==> src/rtl/baud_tick_generator.sv <==
// Programmable UART baud tick source: os_tick every div clocks, with mid/bit ticks at OVERSAMPLE os_ticks per bit.
// Optional fractional divisor accumulator is built when BAUD_FRAC_EN is defined.
module baud_tick_generator #(
   parameter int unsigned DIV_W       = 16,
   parameter int unsigned OVERSAMPLE  = 16,
   parameter int unsigned DEFAULT_DIV = 8,
   parameter int unsigned FRAC_W      = 4
) (
   input  logic              clk,
   input  logic              rst,
   input  logic              en_i,
   input  logic [DIV_W-1:0]  div_in_i,
   input  logic [FRAC_W-1:0] frac_in_i,
   input  logic              div_load_i,
   input  logic              restart_i,
   output logic              os_tick_o,
   output logic              mid_tick_o,
   output logic              bit_tick_o,
   output logic [DIV_W-1:0]  div_cur_o,
   output logic              div_err_o
);

   localparam int unsigned     OS_W    = $clog2(OVERSAMPLE);
   localparam logic [OS_W-1:0] MID_IDX = OS_W'(OVERSAMPLE / 2 - 1);
   localparam logic [OS_W-1:0] BIT_IDX = OS_W'(OVERSAMPLE - 1);

   logic [DIV_W-1:0] clk_cnt_q, clk_cnt_d;
   logic [DIV_W-1:0] div_q, div_d;
   logic [OS_W-1:0]  os_cnt_q, os_cnt_d;
   logic             os_tick_q, os_tick_d;
   logic             mid_tick_q, mid_tick_d;
   logic             bit_tick_q, bit_tick_d;
   logic             div_err_q, div_err_d;
   logic             load_ok;
   logic             terminal;
   logic [DIV_W:0]   period_m1;

`ifdef BAUD_FRAC_EN
   logic [FRAC_W-1:0] frac_q, frac_d;
   logic [FRAC_W-1:0] acc_q, acc_d;
   // Carry out of the accumulator lengthens the os period that follows it by one clock.
   logic              stretch_q, stretch_d;

   assign period_m1 = {1'b0, div_q} - (DIV_W+1)'(1) + {{DIV_W{1'b0}}, stretch_q};
`else
   logic unused_frac;

   assign unused_frac = ^frac_in_i;
   assign period_m1   = {1'b0, div_q} - (DIV_W+1)'(1);
`endif

   assign load_ok  = div_load_i && (div_in_i != '0);
   assign terminal = en_i && ({1'b0, clk_cnt_q} == period_m1);

   always_comb begin
      // NOTE: every variable gets a default first so no path through this block infers a latch.
      clk_cnt_d  = clk_cnt_q;
      os_cnt_d   = os_cnt_q;
      div_d      = div_q;
      os_tick_d  = 1'b0;
      mid_tick_d = 1'b0;
      bit_tick_d = 1'b0;
      div_err_d  = 1'b0;
`ifdef BAUD_FRAC_EN
      frac_d     = frac_q;
      acc_d      = acc_q;
      stretch_d  = stretch_q;
`endif
      if (load_ok) begin
         div_d     = div_in_i;
         clk_cnt_d = '0;
         os_cnt_d  = '0;
`ifdef BAUD_FRAC_EN
         frac_d    = frac_in_i;
         acc_d     = '0;
         stretch_d = 1'b0;
`endif
      end else begin
         div_err_d = div_load_i;
         if (restart_i) begin
            clk_cnt_d = '0;
            os_cnt_d  = '0;
`ifdef BAUD_FRAC_EN
            acc_d     = '0;
            stretch_d = 1'b0;
`endif
         end else if (terminal) begin
            clk_cnt_d  = '0;
            os_cnt_d   = os_cnt_q + OS_W'(1);
            os_tick_d  = 1'b1;
            mid_tick_d = (os_cnt_q == MID_IDX);
            bit_tick_d = (os_cnt_q == BIT_IDX);
`ifdef BAUD_FRAC_EN
            {stretch_d, acc_d} = {1'b0, acc_q} + {1'b0, frac_q};
`endif
         end else if (en_i) begin
            clk_cnt_d = clk_cnt_q + DIV_W'(1);
         end
      end
   end

   // NOTE: state registers use non-blocking assignments so every flop samples pre-edge values.
   always_ff @(posedge clk or posedge rst) begin
      if (rst) begin
         clk_cnt_q  <= '0;
         os_cnt_q   <= '0;
         div_q      <= DIV_W'(DEFAULT_DIV);
         os_tick_q  <= 1'b0;
         mid_tick_q <= 1'b0;
         bit_tick_q <= 1'b0;
         div_err_q  <= 1'b0;
`ifdef BAUD_FRAC_EN
         frac_q     <= '0;
         acc_q      <= '0;
         stretch_q  <= 1'b0;
`endif
      end else begin
         clk_cnt_q  <= clk_cnt_d;
         os_cnt_q   <= os_cnt_d;
         div_q      <= div_d;
         os_tick_q  <= os_tick_d;
         mid_tick_q <= mid_tick_d;
         bit_tick_q <= bit_tick_d;
         div_err_q  <= div_err_d;
`ifdef BAUD_FRAC_EN
         frac_q     <= frac_d;
         acc_q      <= acc_d;
         stretch_q  <= stretch_d;
`endif
      end
   end

   assign os_tick_o  = os_tick_q;
   assign mid_tick_o = mid_tick_q;
   assign bit_tick_o = bit_tick_q;
   assign div_cur_o  = div_q;
   assign div_err_o  = div_err_q;

endmodule

==> config.mk <==
export PLATFORM = asap7
export DESIGN_NAME = baud_tick_generator
export DESIGN_NICKNAME = d
export VERILOG_FILES = /design/src/rtl/baud_tick_generator.sv
export SDC_FILE = /design/constraint.sdc
export NUM_CORES = 1
export LEC_CHECK = 0
export BUFFER_PORTS_ARGS = -buffer_cell BUFx2_ASAP7_75t_R
export CORE_MARGIN = 1.5
export CORE_UTILIZATION = 25
export CORNER = BC
export CTS_CLUSTER_SIZE = 8
export DETAILED_ROUTE_END_ITERATION = 10
export PLACE_DENSITY = 0.56
export SLEW_MARGIN = 10
export SYNTH_ARGS = -nofsm -noshare
export SYNTH_HDL_FRONTEND = slang
export SYNTH_SLANG_ARGS = --single-unit
==> constraint.sdc <==
# times in ps, capacitances in fF
create_clock -name clk -period 360 [get_ports clk]
set_input_delay 18 -clock clk [delete_from_list [all_inputs] [get_ports clk]]
set_output_delay 18 -clock clk [all_outputs]
set_load 1 [all_outputs]
# [Word level (Yosys, flattened, before mapping)]
# Cells that the tools add are included.
[op_classes] reduce_logical=5 n_mux=17 eq_ne=3 addsub=3
[op_table] op="16-bit 2-to-1 mux" count=4
[op_table] op="16-bit by 17-bit == test with 1-bit output" count=1
[op_table] op="16-bit by 1-bit subtractor with 17-bit output (second input constant)" count=1
[op_table] op="16-bit by 1-bit adder with 16-bit output (second input constant)" count=1
[op_table] op="16-bit nonzero test" count=1
[op_table] op="4-bit 2-to-1 mux" count=3
[op_table] op="1-bit 2-to-1 mux" count=10
[op_table] op="4-bit by 1-bit adder with 4-bit output (second input constant)" count=1
[op_table] op="4-bit by 3-bit == test with 1-bit output (second input constant)" count=1
[op_table] op="4-bit == test (second input constant)" count=1
[op_table] op="4-bit nonzero test" count=1
[op_table] op="3-bit nonzero test" count=1
[op_table] op="1-bit logical AND" count=2
[word_totals] ff_bits=40 word_cells=35 out_inout_bits=20

# [Depth between registers and ports, before layout]
[logic_depth] ltp_word=6 depth_mapped=9

# [Least setup slack after synthesis]
# No wires, ideal clock.
[synth_timing] kind="register to register" startpoint="register div_q[3], in the netlist div_cur_o[3]" endpoint="register os_cnt_q[0]" period_less_slack_ps=259.0 path_stages_with_launch=9 required_time_ps=354.8 arrival_ps=253.8 setup_time_ps=5.2 path_slack_ps=101.0 cell_sequence="DFFASRHQNx1 > AND5x2 > AND3x1 > OA221x2 > AND5x1 > AND5x2 > NOR2x2 > BUFx6f > AO21x2"
[synth_between] elab_chain_len=4
[synth_rtl] item="start: declaration" line="28" source="logic [DIV_W-1:0] div_q, div_d;"
[synth_rtl] item="start signal: assignment" line="107" source="div_q <= DIV_W'(DEFAULT_DIV);"
[synth_rtl] item="start signal: assignment" line="120" source="div_q <= div_d;"
[synth_rtl] item="16-bit by 1-bit subtractor with 17-bit output" line="49" source="assign period_m1 = {1'b0, div_q} - (DIV_W+1)'(1);"
[synth_rtl] item="16-bit by 17-bit == test with 1-bit output" line="53" source="assign terminal = en_i && ({1'b0, clk_cnt_q} == period_m1);"
[synth_rtl] item="1-bit logical AND" line="53"
[synth_rtl] item="3-bit nonzero test (no source line)"
[synth_rtl] item="end signal: assignment" line="119" source="os_cnt_q <= os_cnt_d;"
[synth_rtl] item="end: declaration" line="29" source="logic [OS_W-1:0] os_cnt_q, os_cnt_d;"
# No other way between the ends.
# A chain may end at the register's enable or synchronous reset.

# [Worst setup path in the final report]
[layout_timing] startpoint="register div_q[3], in the netlist div_cur_o[3]" endpoint="register clk_cnt_q[10]"
[layout_between] elab_chain_len=6 elab_cells_between_ends=7
[layout_rtl] item="16-bit by 1-bit subtractor with 17-bit output *" line="49"
[layout_rtl] item="16-bit by 17-bit == test with 1-bit output *" line="53"
[layout_rtl] item="1-bit logical AND *" line="53"
[layout_rtl] item="16-bit 2-to-1 mux" line="87" source="end else if (terminal) begin"
[layout_rtl] item="16-bit 2-to-1 mux" line="80" source="if (restart_i) begin"
[layout_rtl] item="16-bit 2-to-1 mux" line="69" source="if (load_ok) begin"
[layout_rtl] item="end signal: assignment" line="118" source="clk_cnt_q <= clk_cnt_d;"
[layout_rtl] item="end: declaration" line="27" source="logic [DIV_W-1:0] clk_cnt_q, clk_cnt_d;"
# Mark *: on every way between the ends. The rest lies on a longest branch, timed or not.

==> results.cfg <==
[outcome]
status = completed

[critical_path]
reg2reg_slack_ps = 72
setup.worst_path.end = clk_cnt_q[10]$_DFFE_PP0P_
endpoint_kind = flop
slowest_stage = DFFASRHQNx1
arrival_ps = 325
path_cells = AND5x2 -> AND3x1 -> OA221x2 -> AND5x1 -> AND5x2 -> NOR2x2 -> OA211x2
slowest_delay_ps = 61
r2r-end = clk_cnt_q[10]$_DFFE_PP0P_
cp_common_cell = AND5x2
cp_max_fo = 19
path_class = flop to flop
worstPathRequired_ps = 397
crit_start = div_cur_o[3]$_DFFE_PP1P_
reg2reg_depth = 7
start_kind = flop
r2r_start = div_cur_o[3]$_DFFE_PP1P_

[die]
fp-row-count = 44
die_w_um = 15.14
ios = 45
dieArea_um2 = 229.2
die_y_um = 15.14
core_um2 = 143.7
start_util_pct = 25.64

[cells_and_area]
fin_util_pct = 31.81
multi_input_comb_area_um2 = 19.42
num-fill-cells = 630
n_antenna_cell = 0
layout_commonest_cell = BUFx2
layout.nets = 375
final_cells = 438
areaGrowthSynthToFinish_pct = 24.06
layout_common_cells = 60 x BUFx2, 40 x DFFASRHQNx1, 40 x TIEHIx1
layout-drive-gt1-share_pct = 41.71
register_area_um2 = 15.16

[synthesis]
synth.distinct_cells = 35
synthAdderAreaFrac_pct = 0
synth_compound_area_share_pct = 14.40
synth_simple_gate_area_share_pct = 26.99
netlist_area_um2 = 36.84
synth-xor-area-share_pct = 11.32
synth_top_area_share_pct = 41.16
synth_flop_cell = DFFASRHQNx1
ys_ff_latch = 40
synthArstFlopShare_pct = 100.0
synth_comb_area_leader = simple AND/OR/NAND/NOR gates
ys_warn_count = 1
synth_cells = 250
postSynthAreaPerCell_um2 = 0.1474
synth_area_leader_cell = DFFASRHQNx1
yosysSeqAreaShare_pct = 41.16
ys_top_cells_by_area = DFFASRHQNx1 41%, XNOR2x2 5.7%, XOR2x2 5.7%

[pwr]
finalPower_uw = 337.0
ir_drop_mv = 1.777
powerDensity_mw_per_mm2 = 7373
leakagePower_uw = 0.02231

[clock_tree]
cts_hold_buffers = 18
cts_buffer_depth = 2
cts_sinks = 40
post_cts_resize_count = 0
clock_latency_ps = 42
numCtsBuffers = 5
ctsHtreeMaxLevel = 2
clk_pin_slew_worst_paths_ps = 18
post-cts-setup-buffers = 0
cts-root-buf = BUFx4
cts_tree = built

[place]
hpwl_um = 572.5
pre_cts_ws_ps = 76.08
dp.cells = 411
gp_congestion = 0.5407
portBuffers = 40

[drt]
post-route-drc-count = 0
routed_via_density = 5.767
wirelength_um = 742
wl_m2_um = 323
wl_per_cell_um = 1.694
first_pass_iters = 4
wl_m4_um = 56
wl_m3_um = 347
routed-via-count = 2526
ant_nets = 0
drt_iter0_drc = 47

[min_path]
min_from = div_in_i[2]
hp-class = primary input to flop

[timing]
skew_ps = 2.860
fin_ws_ps = 71.98
maxSlewViolCount = 0
fin_crit_ps = 288.0
period_share_pct = 80.01
finalSetupViolCount = 0
finalHoldViolations = 0
tightest_slew_ps = 132.5
fin_setup_tns_ps = 0
max_freq_mhz = 3472
max_slew_margin_pct = 58.61
rsz0062_at_grt = false

[grt]
grt_pass1_vias = 2309
grt_max_degree = 32
grt-ovfl-total = 0
grt_pass1_wl_um = 1174
track_usage_pct = 3.961

[run]
maxCapViolCount = 0
[synth_stat cells, types with 4 or more instances]
cell type / instances
AND3x1: 20
AND4x1: 5
OR5x1: 4
XNOR2x2: 13
AO21x1: 6
INVx1: 32
OR4x1: 4
OA21x2: 18
OAI21x1: 6
OR3x1: 4
DFFASRHQNx1: 40
AND4x2: 4
BUFx2: 4
NAND2x1: 23
XOR2x2: 13
NOR2x1: 5
AND2x2: 14
AND5x1: 4
[cell families after synthesis]
| group | count (synthesis) |
|---|---|
| simple gates | 98 |
| buf+inv | 40 |
| other cells | 1 |
| compound gates | 45 |
| xor+xnor | 26 |
| flops | 40 |
[per-layer routing]
metal | global-route usage, % | vias to the layer above | part of all wire, %
M1 | - | 1011 | -
M2 | 9.113 | 1406 | 44
M3 | 7.491 | 92 | 47
M4 | 1.760 | 17 | 7.5
M5 | 0.9297 | 0 | 2.0
M6 | 0 | 0 | 0
M7 | 0 | - | 0
[report_power, final]
| part | total, uW | switching [uW] | internal [uW] |
|---|---|---|---|
| Combinational | 84.0 | 37.5 | 46.6 |
| Sequential | 141 | 17.7 | 124 |
| Clock | 112 | 53.5 | 58.2 |
[flip-flops by register name, indices dropped and copies added (netlist names)]
register    cells
clk_cnt_q      16
div_cur_o      16
os_cnt_q        4
bit_tick_o      1
div_err_o       1
mid_tick_o      1
os_tick_o       1
[worst max-delay path: cells and delay by family (launching register included)]
family	cells	cell delay, ps
AOI/OAI and AO/OA	2	55
and+or+nand+nor	5	163
DFF	1	61
[stage by stage]
step	hold WS (ps)	instance area (um^2)
finish	1.328	45.71
detailed placement	31.68	43.39
global placement	30.74	43.39
CTS	0.2771	45.56
floorplan	16.79	38.55
global route	0.03769	45.71
[worst min-delay path by stage]
| stage | to | slack, ps | cells after the start |
|---|---|---|---|
| after global placement | div_err_o$_DFF_PP0_ | 31 | 2 |
| after detailed placement | div_err_o$_DFF_PP0_ | 32 | 2 |
| after global routing | div_cur_o[5]$_DFFE_PP0P_ | 0.04 | 3 |
| final | div_cur_o[2]$_DFFE_PP0P_ | 1 | 3 |
| after floorplan | div_err_o$_DFF_PP0_ | 17 | 1 |
| after CTS | div_cur_o[5]$_DFFE_PP0P_ | 0.3 | 3 |
[layout make-up]
class / count / area share (%)
inverters: 32 / 3.062
clock buffers: 7 / 1.882
repair buffers: 62 / 9.952
tie cells: 40 / 3.828
multi-input cells: 169 / 42.49
flip-flops and latches: 40 / 33.17
well taps: 88 / 5.614
No activity file was read; power rests on OpenSTA's default activity.
